### config.mk
export PLATFORM = asap7
export DESIGN_NAME = hazard_ctrl_flat
export DESIGN_NICKNAME = d
export VERILOG_FILES = /design/src/rtl/hazard_ctrl_pkg.sv /design/src/rtl/hazard_ctrl_if.sv /design/src/rtl/hazard_cmp.sv /design/src/rtl/hazard_ctrl.sv /design/src/flat_wrapper.sv
export SDC_FILE = /design/constraint.sdc
export NUM_CORES = 1
export LEC_CHECK = 0
export ABC_AREA = 1
export BUFFER_PORTS_ARGS = -buffer_cell BUFx2_ASAP7_75t_R
export CAP_MARGIN = 20
export CORE_AREA = 2 2 7 7.2
export CORNER = BC
export DETAILED_ROUTE_END_ITERATION = 8
export DIE_AREA = 0 0 9 9.2
export GPL_TIMING_DRIVEN = 0
export PLACE_DENSITY = 0.95
export SYNTH_ARGS = -nofsm -noshare
export SYNTH_HDL_FRONTEND = slang
export SYNTH_SLANG_ARGS = --single-unit
### constraint.sdc
# times in ps, capacitances in fF
create_clock -name clk -period 398 [get_ports clk]
set_input_delay 39.8 -clock clk [delete_from_list [all_inputs] [get_ports clk]]
set_output_delay 39.8 -clock clk [all_outputs]
set_load 10 [all_outputs]
### src/rtl/hazard_ctrl_pkg.sv
// rtl/hazard_ctrl_pkg.sv - opcode/func encodings, FSM states and stall arbitration for hazard_ctrl
package hazard_ctrl_pkg;

    localparam logic [5:0] OP_RTYPE = 6'b000000;
    localparam logic [5:0] OP_J     = 6'b000010;
    localparam logic [5:0] OP_JAL   = 6'b000011;
    localparam logic [5:0] OP_BEQ   = 6'b000100;
    localparam logic [5:0] OP_BNE   = 6'b000101;
    localparam logic [5:0] OP_LUI   = 6'b001111;
    localparam logic [5:0] OP_LW    = 6'b100011;
    localparam logic [5:0] OP_SW    = 6'b101011;
    localparam logic [5:0] FN_JR    = 6'b001000;

    typedef enum logic {
        ST_RUN   = 1'b0,
        ST_HOLD1 = 1'b1
    } hazard_state_t;

    // Stall cycles demanded by the hazard classes; the longest requirement wins.
    function automatic logic [1:0] hazard_stalls(input logic load_use,
                                                 input logic br_alu,
                                                 input logic br_load,
                                                 input logic br_mem_load);
        if (br_load)
            return 2'd2;
        else if (load_use || br_alu || br_mem_load)
            return 2'd1;
        else
            return 2'd0;
    endfunction

endpackage

### src/rtl/hazard_ctrl_if.sv
// rtl/hazard_ctrl_if.sv - decode-stage interlock bus between pipeline registers and hazard_ctrl
// Signals: id_op/id_func/id_rs/id_rt (ID fields), ex_dst/ex_reg_write/ex_mem_read (ID/EX),
//          mem_dst/mem_reg_write/mem_mem_read (EX/MEM), mem_wait; outputs pc_write, if_id_write,
//          control_sel, forward_c, forward_d, and stall_cycles when HAZARD_PERF_EN is defined.
// Modports: master = pipeline side, slave = hazard_ctrl.
interface hazard_ctrl_if #(
    parameter int REG_AW = 5,
    parameter int OP_W   = 6
`ifdef HAZARD_PERF_EN
    , parameter int PERF_W = 32
`endif
);
    logic [OP_W-1:0]   id_op;
    logic [OP_W-1:0]   id_func;
    logic [REG_AW-1:0] id_rs;
    logic [REG_AW-1:0] id_rt;
    logic [REG_AW-1:0] ex_dst;
    logic              ex_reg_write;
    logic              ex_mem_read;
    logic [REG_AW-1:0] mem_dst;
    logic              mem_reg_write;
    logic              mem_mem_read;
    logic              mem_wait;
    logic              pc_write;
    logic              if_id_write;
    logic              control_sel;
    logic              forward_c;
    logic              forward_d;
`ifdef HAZARD_PERF_EN
    logic [PERF_W-1:0] stall_cycles;
`endif

    modport master (
        output id_op, id_func, id_rs, id_rt,
        output ex_dst, ex_reg_write, ex_mem_read,
        output mem_dst, mem_reg_write, mem_mem_read, mem_wait,
        input  pc_write, if_id_write, control_sel, forward_c, forward_d
`ifdef HAZARD_PERF_EN
        , input stall_cycles
`endif
    );

    modport slave (
        input  id_op, id_func, id_rs, id_rt,
        input  ex_dst, ex_reg_write, ex_mem_read,
        input  mem_dst, mem_reg_write, mem_mem_read, mem_wait,
        output pc_write, if_id_write, control_sel, forward_c, forward_d
`ifdef HAZARD_PERF_EN
        , output stall_cycles
`endif
    );

endinterface

### src/rtl/hazard_cmp.sv
// rtl/hazard_cmp.sv - destination-vs-source register match with $0 exclusion
// Ports: dst, reg_write (producer); rs, rt, uses_rs, uses_rt (consumer in ID); match out.
module hazard_cmp #(
    parameter int REG_AW = 5
) (
    input  logic [REG_AW-1:0] dst,
    input  logic              reg_write,
    input  logic [REG_AW-1:0] rs,
    input  logic [REG_AW-1:0] rt,
    input  logic              uses_rs,
    input  logic              uses_rt,
    output logic              match
);

    assign match = (dst != '0) && reg_write &&
                   ((uses_rs && (dst == rs)) || (uses_rt && (dst == rt)));

endmodule

### src/rtl/hazard_ctrl.sv
// rtl/hazard_ctrl.sv - decode-stage interlock: load-use/branch stalls, bubbles, branch-compare forwarding
// Ports: clk, reset (sync, active-high), bus (hazard_ctrl_if.slave) carrying ID, ID/EX and EX/MEM
//        fields plus mem_wait in, and pc_write, if_id_write, control_sel, forward_c, forward_d out.
// Build option: HAZARD_PERF_EN adds bus.stall_cycles, a wrapping count of stall cycles.
module hazard_ctrl
    import hazard_ctrl_pkg::*;
#(
    parameter int REG_AW = 5,
    parameter int OP_W   = 6
`ifdef HAZARD_PERF_EN
    , parameter int PERF_W = 32
`endif
) (
    input  logic         clk,
    input  logic         reset,
    hazard_ctrl_if.slave bus
);

    hazard_state_t state_q, state_d;

    logic       is_br, uses_rs, uses_rt, is_rtype;
    logic       exm, memm;
    logic       fwd_c_raw, fwd_d_raw;
    logic       stall;
    logic [1:0] stall_need;

    // Instruction class decode for the instruction sitting in ID.
    always_comb begin
        is_rtype = (bus.id_op == OP_W'(OP_RTYPE));
        is_br    = (bus.id_op == OP_W'(OP_BEQ)) || (bus.id_op == OP_W'(OP_BNE)) ||
                   (is_rtype && (bus.id_func == OP_W'(FN_JR)));
        uses_rs  = !((bus.id_op == OP_W'(OP_J)) || (bus.id_op == OP_W'(OP_JAL)) ||
                     (bus.id_op == OP_W'(OP_LUI)));
        uses_rt  = (is_rtype && (bus.id_func != OP_W'(FN_JR))) ||
                   (bus.id_op == OP_W'(OP_BEQ)) || (bus.id_op == OP_W'(OP_BNE)) ||
                   (bus.id_op == OP_W'(OP_SW));
    end

    hazard_cmp #(.REG_AW(REG_AW)) u_cmp_ex (
        .dst      (bus.ex_dst),
        .reg_write(bus.ex_reg_write),
        .rs       (bus.id_rs),
        .rt       (bus.id_rt),
        .uses_rs  (uses_rs),
        .uses_rt  (uses_rt),
        .match    (exm)
    );

    hazard_cmp #(.REG_AW(REG_AW)) u_cmp_mem (
        .dst      (bus.mem_dst),
        .reg_write(bus.mem_reg_write),
        .rs       (bus.id_rs),
        .rt       (bus.id_rt),
        .uses_rs  (uses_rs),
        .uses_rt  (uses_rt),
        .match    (memm)
    );

    assign stall_need = hazard_stalls(bus.ex_mem_read && exm,
                                      is_br && exm && !bus.ex_mem_read,
                                      is_br && exm && bus.ex_mem_read,
                                      is_br && bus.mem_mem_read && memm);

    // Only ALU results are available in EX/MEM; a load there has no data yet.
    assign fwd_c_raw = is_br && bus.mem_reg_write && !bus.mem_mem_read &&
                       (bus.mem_dst != '0) && (bus.mem_dst == bus.id_rs);
    assign fwd_d_raw = is_br && bus.mem_reg_write && !bus.mem_mem_read &&
                       (bus.mem_dst != '0) && (bus.mem_dst == bus.id_rt);

    always_ff @(posedge clk) begin
        if (reset)
            state_q <= ST_RUN;
        else
            state_q <= state_d;
    end

    always_comb begin
        state_d = state_q;
        stall   = 1'b0;
        case (state_q)
            ST_RUN: begin
                if (stall_need != 2'd0)
                    stall = 1'b1;
                if (stall_need == 2'd2)
                    state_d = ST_HOLD1;
            end
            ST_HOLD1: begin
                stall   = 1'b1;
                state_d = ST_RUN;
            end
            default: state_d = ST_RUN;
        endcase
        // A memory wait freezes the whole pipeline, including any pending hold.
        if (bus.mem_wait)
            state_d = state_q;

        bus.pc_write    = 1'b1;
        bus.if_id_write = 1'b1;
        bus.control_sel = 1'b1;
        bus.forward_c   = fwd_c_raw;
        bus.forward_d   = fwd_d_raw;
        if (reset) begin
            bus.pc_write    = 1'b0;
            bus.if_id_write = 1'b0;
            bus.control_sel = 1'b0;
            bus.forward_c   = 1'b0;
            bus.forward_d   = 1'b0;
        end else if (bus.mem_wait) begin
            // Frozen, not bubbled: the instruction in ID keeps its control word.
            bus.pc_write    = 1'b0;
            bus.if_id_write = 1'b0;
        end else if (stall) begin
            bus.pc_write    = 1'b0;
            bus.if_id_write = 1'b0;
            bus.control_sel = 1'b0;
            bus.forward_c   = 1'b0;
            bus.forward_d   = 1'b0;
        end
    end

`ifdef HAZARD_PERF_EN
    logic [PERF_W-1:0] stall_q;

    always_ff @(posedge clk) begin
        if (reset)
            stall_q <= '0;
        else if (!bus.mem_wait && !bus.pc_write)
            stall_q <= stall_q + PERF_W'(1);
    end

    assign bus.stall_cycles = stall_q;
`endif

endmodule

### src/flat_wrapper.sv
// flat-port wrapper written by rule: the top's interface ports become plain ports
module hazard_ctrl_flat import hazard_ctrl_pkg::*;
#(
    parameter int REG_AW = 5,
    parameter int OP_W   = 6

)
  (clk, reset, bus_id_op, bus_id_func, bus_id_rs, bus_id_rt, bus_ex_dst, bus_ex_reg_write, bus_ex_mem_read, bus_mem_dst, bus_mem_reg_write, bus_mem_mem_read, bus_mem_wait, bus_pc_write, bus_if_id_write, bus_control_sel, bus_forward_c, bus_forward_d);
  hazard_ctrl_if #(.REG_AW(REG_AW), .OP_W(OP_W)) bus_i ();
  input  logic clk;
  input  logic reset;
  input wire logic [$bits(bus_i.id_op)-1:0] bus_id_op;
  input wire logic [$bits(bus_i.id_func)-1:0] bus_id_func;
  input wire logic [$bits(bus_i.id_rs)-1:0] bus_id_rs;
  input wire logic [$bits(bus_i.id_rt)-1:0] bus_id_rt;
  input wire logic [$bits(bus_i.ex_dst)-1:0] bus_ex_dst;
  input wire logic [$bits(bus_i.ex_reg_write)-1:0] bus_ex_reg_write;
  input wire logic [$bits(bus_i.ex_mem_read)-1:0] bus_ex_mem_read;
  input wire logic [$bits(bus_i.mem_dst)-1:0] bus_mem_dst;
  input wire logic [$bits(bus_i.mem_reg_write)-1:0] bus_mem_reg_write;
  input wire logic [$bits(bus_i.mem_mem_read)-1:0] bus_mem_mem_read;
  input wire logic [$bits(bus_i.mem_wait)-1:0] bus_mem_wait;
  output wire logic [$bits(bus_i.pc_write)-1:0] bus_pc_write;
  output wire logic [$bits(bus_i.if_id_write)-1:0] bus_if_id_write;
  output wire logic [$bits(bus_i.control_sel)-1:0] bus_control_sel;
  output wire logic [$bits(bus_i.forward_c)-1:0] bus_forward_c;
  output wire logic [$bits(bus_i.forward_d)-1:0] bus_forward_d;
  assign bus_i.id_op = bus_id_op;
  assign bus_i.id_func = bus_id_func;
  assign bus_i.id_rs = bus_id_rs;
  assign bus_i.id_rt = bus_id_rt;
  assign bus_i.ex_dst = bus_ex_dst;
  assign bus_i.ex_reg_write = bus_ex_reg_write;
  assign bus_i.ex_mem_read = bus_ex_mem_read;
  assign bus_i.mem_dst = bus_mem_dst;
  assign bus_i.mem_reg_write = bus_mem_reg_write;
  assign bus_i.mem_mem_read = bus_mem_mem_read;
  assign bus_i.mem_wait = bus_mem_wait;
  assign bus_pc_write = bus_i.pc_write;
  assign bus_if_id_write = bus_i.if_id_write;
  assign bus_control_sel = bus_i.control_sel;
  assign bus_forward_c = bus_i.forward_c;
  assign bus_forward_d = bus_i.forward_d;
  hazard_ctrl #(.REG_AW(REG_AW), .OP_W(OP_W)) u_core (.clk(clk), .reset(reset), .bus(bus_i));
endmodule
==> reports/metrics.csv, run 1 <==
metric,value,unit
cts_setup_buffers,0,
p_leak,10.9,nW
path_class,input pin to output pin,
vias_per_cell,5.09,
use_m2,0.0876,
grt_overflow_total,0,
pwr-share-clk,0,
largest_register,u_core.state_q,
fin_setup_tns,0,ps
internal-power,0.0000280,W
die_y,9.20,um
worst_setup_hold_path_clk_slew,0.2,ps
dp_hpwl,294,um
cp-end-kind,output pin,
synth_warnings,1,
io_buffers,41,
largest_register_ffs,1,
ir_worst_vdd,1160,uV
areaGrowthSynthToFinish,31.9,%
maxCapViolCount,0,
ys_ff_latch,1,
vias,946,
worstPathCellList,BUFx2 -> NOR2x2 -> NAND2x2 -> NOR2x1 -> NAND2x1 -> NAND2x1 -> NAND2x1 -> AOI21x1 -> NAND2x1 -> AND4x2 -> BUFx2 -> BUFx2,
p_seq_frac,0.076,
drive_gt1_frac,0.507,
clk_latency,0.08,ps
use_m4,0.0216,
max_slew.worst_pin.slew,35.6,ps
grt_pass1_wl,487,um
post-route-min-period,252,ps
nets,191,
first_pass_iters,2,
syn-num-nets,148,
place.gp.congestion,0.514,
path_max_fanout,4,
wl,294,um
slew_headroom,0.889,
drc_errors,0,
combPwrFrac,0.924,
cts_hold_buf,0,
antenna_cells,0,
drtIter0Drc,6,
top_usage_layer,M3,
synthCells,109,
synth_cell_type_count,23,
grt_start_max_net_pins,6,
final_max_slew_viol_count,0,
row_count,18,
status,completed,
hold_viol,0,
critical-path-slowest-cell,AND4x2,
fmax,3970,MHz
ios,44,
powerDensity,3100,nW/um2
synth_seq_area_share,0.0230,
worst_setup_path_start_kind,input pin,
finClkSkew,0,ps
hold_slack,51.5,ps
start_util,0.531,
largestRegisters,u_core.state_q: 1 flops,
slowest_delay,27,ps
rsz0062_at_grt,no,
crit_path_frequent_cell,NAND2x1,
netlist_area,12.7,um2
critPathBufInv,3,
synth_area_per_cell,0.116,um2
die_area,82.8,um2
core-area,23.9,um2
crit_family,simple AND/OR/NAND/NOR gates,
grtUsageTotal,0.0438,
required,358,ps
wl_per_cell,1.58,um
drt.antenna.violating_nets,0,
hold_class,flop to flop,
die_w,9,um
m3_usage,0.0888,
cts_resized,0,
cp.arrival,212,ps
switching_share,0.459,
grt_pass1_vias,1038,
power.switching,0.0000238,W
setup_viol,0,
min_period_over_period,0.632,
-- worst min-delay path: stages (launching register included) --
cell	delay [ps]
DFFHQNx1	30
INVx1	12
NAND2x1	7
AND3x1	12
-- synth_stat cells --
cell type / number / area [um2]
OR2x2: 1 / 0.0875
BUFx6f: 1 / 0.146
INVx2: 1 / 0.0583
INVx8: 1 / 0.146
DFFHQNx1: 1 / 0.292
INVx1: 12 / 0.525
AND3x1: 4 / 0.350
NOR3x1: 7 / 1.12
AO21x1: 1 / 0.0875
NAND3x1: 8 / 1.28
AOI21x1: 4 / 0.467
AND4x2: 1 / 0.117
NAND2x2: 3 / 0.437
OR4x2: 1 / 0.117
BUFx2: 1 / 0.0729
NOR2x1: 18 / 1.57
OAI21x1: 4 / 0.467
INVx5: 1 / 0.102
XNOR2x2: 10 / 1.60
NOR2x2: 3 / 0.437
BUFx12f: 1 / 0.262
NAND2x1: 15 / 1.31
XOR2x2: 10 / 1.60
-- per-layer routing --
layer	wire length (um)	part of all wire
M2	100	0.34
M3	132	0.45
M4	42	0.14
M5	19	0.065
M6	0	0
M7	0	0
-- cell usage in the layout, fill, tap and decap left out --
master    synthesis  final
NAND3x1           8      8
OR2x2             1      1
INVx1            12     12
AND4x2            1      1
AOI21x1           4      4
AND3x1            4      4
AO21x1            1      1
NOR2x1           18     18
DFFHQNx1          1      1
BUFx2             1     42
NAND2x2           3      3
BUFx6f            1      1
NOR3x1            7      7
NAND2x1          15     15
XOR2x2           10     10
OR4x2             1      1
BUFx12f           1      1
INVx2             1      1
INVx8             1      1
OAI21x1           4      4
INVx5             1      1
NOR2x2            3      3
XNOR2x2          10     10
-- per-stage QoR --
stage               utilization  std cells  setup slack (ps)  power (W)  area [um2]
floorplan                     -        109               154  0.0000365        12.7
global placement          0.700        186               148  0.0000510        16.7
detailed placement        0.700        186               146  0.0000520        16.7
CTS                       0.700        186               146  0.0000520        16.7
global route              0.700        186               138  0.0000535        16.7
finish                    0.700        186               146  0.0000518        16.7
-- final cells by class --
class | count | area (um2)
buffer | 3 | 0.481
fill | 131 | 7.17
inverter | 15 | 0.831
multi-input combinational | 90 | 11.1
sequential | 1 | 0.292
tap | 36 | 1.05
timing repair buffer | 41 | 2.99
-- cells by family after synthesis --
kind of cell | synth area share
flops | 0.0230
compound gates | 0.0806
xor+xnor | 0.253
simple gates | 0.540
buf+inv | 0.104
-- worst paths after layout --
check / from / end / slack (ps) / cells past startpoint
max: bus_id_op[5] / bus_pc_write / 146 / 12
min: u_core.state_q / u_core.state_q / 51 / 3
max reg2reg: u_core.state_q / u_core.state_q / 307 / 3
min reg2reg: u_core.state_q / u_core.state_q / 51 / 3
-- power groups by stage --
stage	Combinational (W)	Sequential (W)	Clock, W
after floorplan	0.0000326	0.00000392	0
after global placement	0.0000471	0.00000392	0
after detailed placement	0.0000481	0.00000392	0
after CTS	0.0000481	0.00000392	0
after global routing	0.0000496	0.00000391	0
final	0.0000479	0.00000391	0
No activity file was read; power rests on OpenSTA's default activity.
==> inputs of run 2 (changes only) <==
Settings changed: CORE_AREA 2 2 7 7.2 to 2 2 7.2 7.4, DIE_AREA 0 0 9 9.2 to 0 0 9.2 9.4, PLACE_DENSITY 0.95 to 0.9.
Clock period 398 ps to 248 ps, I/O delays scaled along.
==> reports/metrics.csv, run 2 (same netlist as run 1, synthesis figures left out) <==
metric,value,unit,change
status,completed,,unchanged
grt_pass1_wl,463,um,was 487 um
areaGrowthSynthToFinish,32.3,%,was 31.9%
hold_viol,0,,unchanged
die_w,9.20,um,was 9 um
clk_latency,0.06,ps,was 0.08 ps
cts_setup_buffers,0,,unchanged
rsz0062_at_grt,no,,unchanged
combPwrFrac,0.924,,about the same
switching_share,0.456,,was 0.459
drive_gt1_frac,0.507,,unchanged
worst_setup_hold_path_clk_slew,0.2,ps,about the same
p_leak,10.9,nW,unchanged
rrSetupSlack,156,ps,was 307 ps
final_cell_mix,"BUFx2 (42), NOR2x1 (18), NAND2x1 (15), INVx1 (12)",,unchanged
ir_worst_vdd,2180,uV,was 1160 uV
largest_register_ffs,1,,unchanged
layout_commonest_cell,BUFx2,,unchanged
fin_setup_tns,0,ps,unchanged
grt_pass1_vias,1064,,was 1038
path_class,input pin to output pin,,unchanged
core-area,26.3,um2,was 23.9 um2
finClkSkew,0,ps,unchanged
largest_register,u_core.state_q,,unchanged
first_pass_iters,2,,unchanged
row_count,19,,was 18
vias_per_cell,5.09,,about the same
cts_resized,0,,unchanged
final_max_slew_viol_count,0,,unchanged
internal-power,0.0000449,W,was 0.0000280 W
setup_viol,0,,unchanged
drc_errors,0,,unchanged
worst_setup_path_start_kind,input pin,,unchanged
fillerInstances,151,,was 131
setup_slack,25.4,ps,was 146 ps
cts_hold_buf,0,,unchanged
powerDensity,4930,nW/um2,was 3100 nW/um2
p_seq_frac,0.076,,about the same
ios,44,,unchanged
min_period_over_period,0.897,,
die_area,86.5,um2,was 82.8 um2
vias,957,,was 946
drtIter0Drc,1,,was 6
place_area,16.8,um2,was 16.7 um2
path_max_fanout,4,,unchanged
io_buffers,41,,unchanged
hold_slack,50.5,ps,was 51.5 ps
preCtsSetupSlack,24.5,ps,was 146 ps
start_util,0.481,,was 0.531
hold_class,input pin to flop,,was flop to flop
required,223,ps,was 358 ps
power.switching,0.0000377,W,was 0.0000238 W
pwr-share-clk,0,,about the same
drt.antenna.violating_nets,0,,unchanged
largestRegisters,u_core.state_q: 1 flops,,unchanged
final_area,16.8,um2,was 16.7 um2
dp_hpwl,276,um,was 294 um
cp-end-kind,output pin,,unchanged
wl_per_cell,1.45,um,was 1.58 um
post-route-min-period,223,ps,
fmax,4490,MHz,
post-route-util,0.637,,was 0.700
slew_headroom,0.889,,about the same
max_slew.worst_pin.slew,35.6,ps,about the same
cp.arrival,198,ps,was 212 ps
grt_start_max_net_pins,6,,unchanged
die_y,9.40,um,was 9.20 um
grtUsageTotal,0.0388,,was 0.0438
place.gp.congestion,0.484,,was 0.514
wl,273,um,was 294 um
antenna_cells,0,,unchanged
maxCapViolCount,0,,unchanged
grt_overflow_total,0,,unchanged
nets,191,,unchanged
## run 2: cell counts in the layout (fill, tap and decap cells not counted)
No cell type changed its count.
## run 2: cell type report
cell class / instances / area (um2) / area share
plain buffers: 3 / 0.481 / 0.0287
multi-input cells: 90 / 11.1 / 0.660
well taps: 38 / 1.11 / 0.0661
flip-flops and latches: 1 / 0.292 / 0.0174
repair buffers: 41 / 2.99 / 0.178
inverters: 15 / 0.831 / 0.0496
## run 2: worst paths after layout
check	startpoint	to	depth (start not counted)
max	bus_id_op[5]	bus_pc_write	12
min	reset	u_core.state_q	3
max reg2reg	u_core.state_q	u_core.state_q	3
min reg2reg	u_core.state_q	u_core.state_q	3
## run 2: layer usage
| metal | wire [um] | vias to the layer above | track usage |
|---|---|---|---|
| M4 | 23 | 24 | 0.00918 |
| M7 | 0 | - | 0 |
| M2 | 99 | 454 | 0.0733 |
| M6 | 0 | 0 | 0 |
| M3 | 118 | 56 | 0.0814 |
| M5 | 32 | 0 | 0.0242 |
| M1 | - | 423 | - |
## run 2: worst max-delay path, cell delays in order
cell     delay (ps)
BUFx2            16
NOR2x2           16
NAND2x2          12
NOR2x1           11
NAND2x1          10
NAND2x1           8
NAND2x1           9
AOI21x1          10
NAND2x1          13
AND4x2           26
BUFx2            13
BUFx2            25
## run 2: power by group through the flow
stage                     Sequential [W]  Combinational (W)  Clock, W
after global routing          0.00000628          0.0000792         0
after global placement        0.00000628          0.0000756         0
final                         0.00000628          0.0000763         0
after detailed placement      0.00000628          0.0000767         0
after CTS                     0.00000628          0.0000768         0
after floorplan               0.00000628          0.0000524         0
## run 2: metrics by stage
stage | instances | total power (W)
after floorplan | 109 | 0.0000586
after global placement | 188 | 0.0000819
after detailed placement | 188 | 0.0000830
after CTS | 188 | 0.0000831
after global routing | 188 | 0.0000855
final | 188 | 0.0000826
==> inputs of run 3 (changes only) <==
Settings changed: CORE_AREA 2 2 7.2 7.4 to 2 2 8.2 8.4, DIE_AREA 0 0 9.2 9.4 to 0 0 10.2 10.4, PLACE_DENSITY 0.9 to 0.7.
==> reports/metrics.csv, run 3 (same netlist as run 1, synthesis figures left out) <==
metric,value,unit,change
dp_hpwl,281,um,was 276 um
post-route-min-period,222,ps,was 223 ps
wl_per_cell,1.44,um,was 1.45 um
nets,191,,unchanged
cp.arrival,197,ps,was 198 ps
maxCapViolCount,0,,unchanged
holdPathEnd,u_core.state_q,,unchanged
die_area,106,um2,was 86.5 um2
vias_per_cell,4.88,,was 5.09
final_area,17.0,um2,was 16.8 um2
min_period_over_period,0.894,,was 0.897
setup_viol,0,,unchanged
cts_resized,0,,unchanged
worstPathCellList,BUFx2 -> NOR2x2 -> NAND2x2 -> NOR2x1 -> NAND2x1 -> NAND2x1 -> NAND2x1 -> AOI21x1 -> NAND2x1 -> AND4x2 -> BUFx2 -> BUFx2,,unchanged
status,completed,,unchanged
drive_gt1_frac,0.507,,unchanged
dp.cells,196,,was 188
die_w,10.2,um,was 9.20 um
r2r.worst_path.cells,3,,unchanged
row_count,23,,was 19
fmax,4510,MHz,was 4490 MHz
dr_wl_m3,113,um,was 118 um
grtUsageTotal,0.0329,,was 0.0388
ios,44,,unchanged
finClkSkew,0,ps,unchanged
fin_setup_tns,0,ps,unchanged
final_max_slew_viol_count,0,,unchanged
r2r_start,u_core.state_q,,unchanged
critical-path-slowest-cell,AND4x2,,unchanged
hold_class,input pin to flop,,unchanged
crit_path_frequent_cell,NAND2x1,,unchanged
worst_setup_path_start_kind,input pin,,unchanged
clk_latency,0.1,ps,was 0.06 ps
place.gp.congestion,0.543,,was 0.484
largest_register_ffs,1,,unchanged
drc_errors,0,,unchanged
powerDensity,4860,nW/um2,was 4930 nW/um2
drt.antenna.violating_nets,0,,unchanged
r2r-end,u_core.state_q,,unchanged
largest_register,u_core.state_q,,unchanged
slowest_delay,27,ps,was 26 ps
die_y,10.4,um,was 9.40 um
cts_hold_buf,0,,unchanged
core-area,37.9,um2,was 26.3 um2
hold_start,reset,,unchanged
rrSetupSlack,154,ps,was 156 ps
hold_slack,51.6,ps,was 50.5 ps
post-route-util,0.449,,was 0.637
max_slew.worst_pin.slew,35.4,ps,was 35.6 ps
first_pass_iters,2,,unchanged
path_max_fanout,4,,unchanged
wl_m4,41,um,was 23 um
grt_pass1_wl,466,um,was 463 um
grt_pass1_vias,974,,was 1064
layout_commonest_cell,BUFx2,,unchanged
wirelength_m2,111,um,was 99 um
slew_headroom,0.889,,about the same
p_leak,10.9,nW,unchanged
holdPathStages,3,,unchanged
path_class,input pin to output pin,,unchanged
largestRegisters,u_core.state_q: 1 flops,,unchanged
io_buffers,41,,unchanged
start_util,0.334,,was 0.481
place_area,17.0,um2,was 16.8 um2
hold_viol,0,,unchanged
grt_start_max_net_pins,6,,unchanged
ir_worst_vdd,894,uV,was 2180 uV
worst_setup_hold_path_clk_slew,0.3,ps,was 0.2 ps
antenna_cells,0,,unchanged
cts_setup_buffers,0,,unchanged
required,223,ps,about the same
areaGrowthSynthToFinish,34.2,%,was 32.3%
grt_overflow_total,0,,unchanged
fin_cells,196,,was 188
rsz0062_at_grt,no,,unchanged
drtIter0Drc,1,,unchanged
cp-end-kind,output pin,,unchanged
vias,957,,unchanged
wl,282,um,was 273 um
final_cell_mix,"BUFx2 (42), NOR2x1 (18), NAND2x1 (15), INVx1 (12)",,unchanged
## run 3: worst max path at each step
stage | startpoint | endpoint | slack [ps] | cells after the start
6_report | bus_id_op[5] | bus_pc_write | 26 | 12
5_1_grt | bus_id_op[5] | bus_pc_write | 19 | 12
4_1_cts | bus_id_op[4] | bus_pc_write | 26 | 12
3_5_place_dp | bus_id_op[4] | bus_pc_write | 26 | 12
3_3_place_gp | bus_id_op[5] | bus_pc_write | 27 | 12
2_1_floorplan | bus_id_op[2] | bus_pc_write | 34 | 12
## run 3: report_power, final
| part | leakage, nW | switching [W] | internal [W] | total, W |
|---|---|---|---|---|
| Clock | 0 | 0 | 0 | 0 |
| Sequential | 0.165 | 0.000000000507 | 0.00000628 | 0.00000628 |
| Combinational | 10.8 | 0.0000377 | 0.0000387 | 0.0000763 |
## run 3: cell type report
class                   count  area, um2
multi-input cells          90       11.1
repair buffers             41       2.99
inverters                  15      0.831
flip-flops and latches      1      0.292
fillers                   198       20.9
well taps                  46       1.34
plain buffers               3      0.481
## run 3: through the flow
stage / setup slack [ps] / total power (W)
after floorplan: 34.0 / 0.0000586
after global placement: 27.3 / 0.0000823
after CTS: 25.8 / 0.0000833
final: 26.2 / 0.0000826
after global routing: 19.1 / 0.0000857
after detailed placement: 26.3 / 0.0000832
## run 3: metal layers
layer / track usage / share of wire
M2: 0.0724 / 0.39
M3: 0.0586 / 0.40
M4: 0.0222 / 0.15
M5: 0.00846 / 0.053
M6: 0 / 0
M7: 0 / 0
## run 3: critical path: cells and delay by family
family          cells  cell delay, ps
compound gates      1              10
buf+inv             3              54
simple gates        8             104
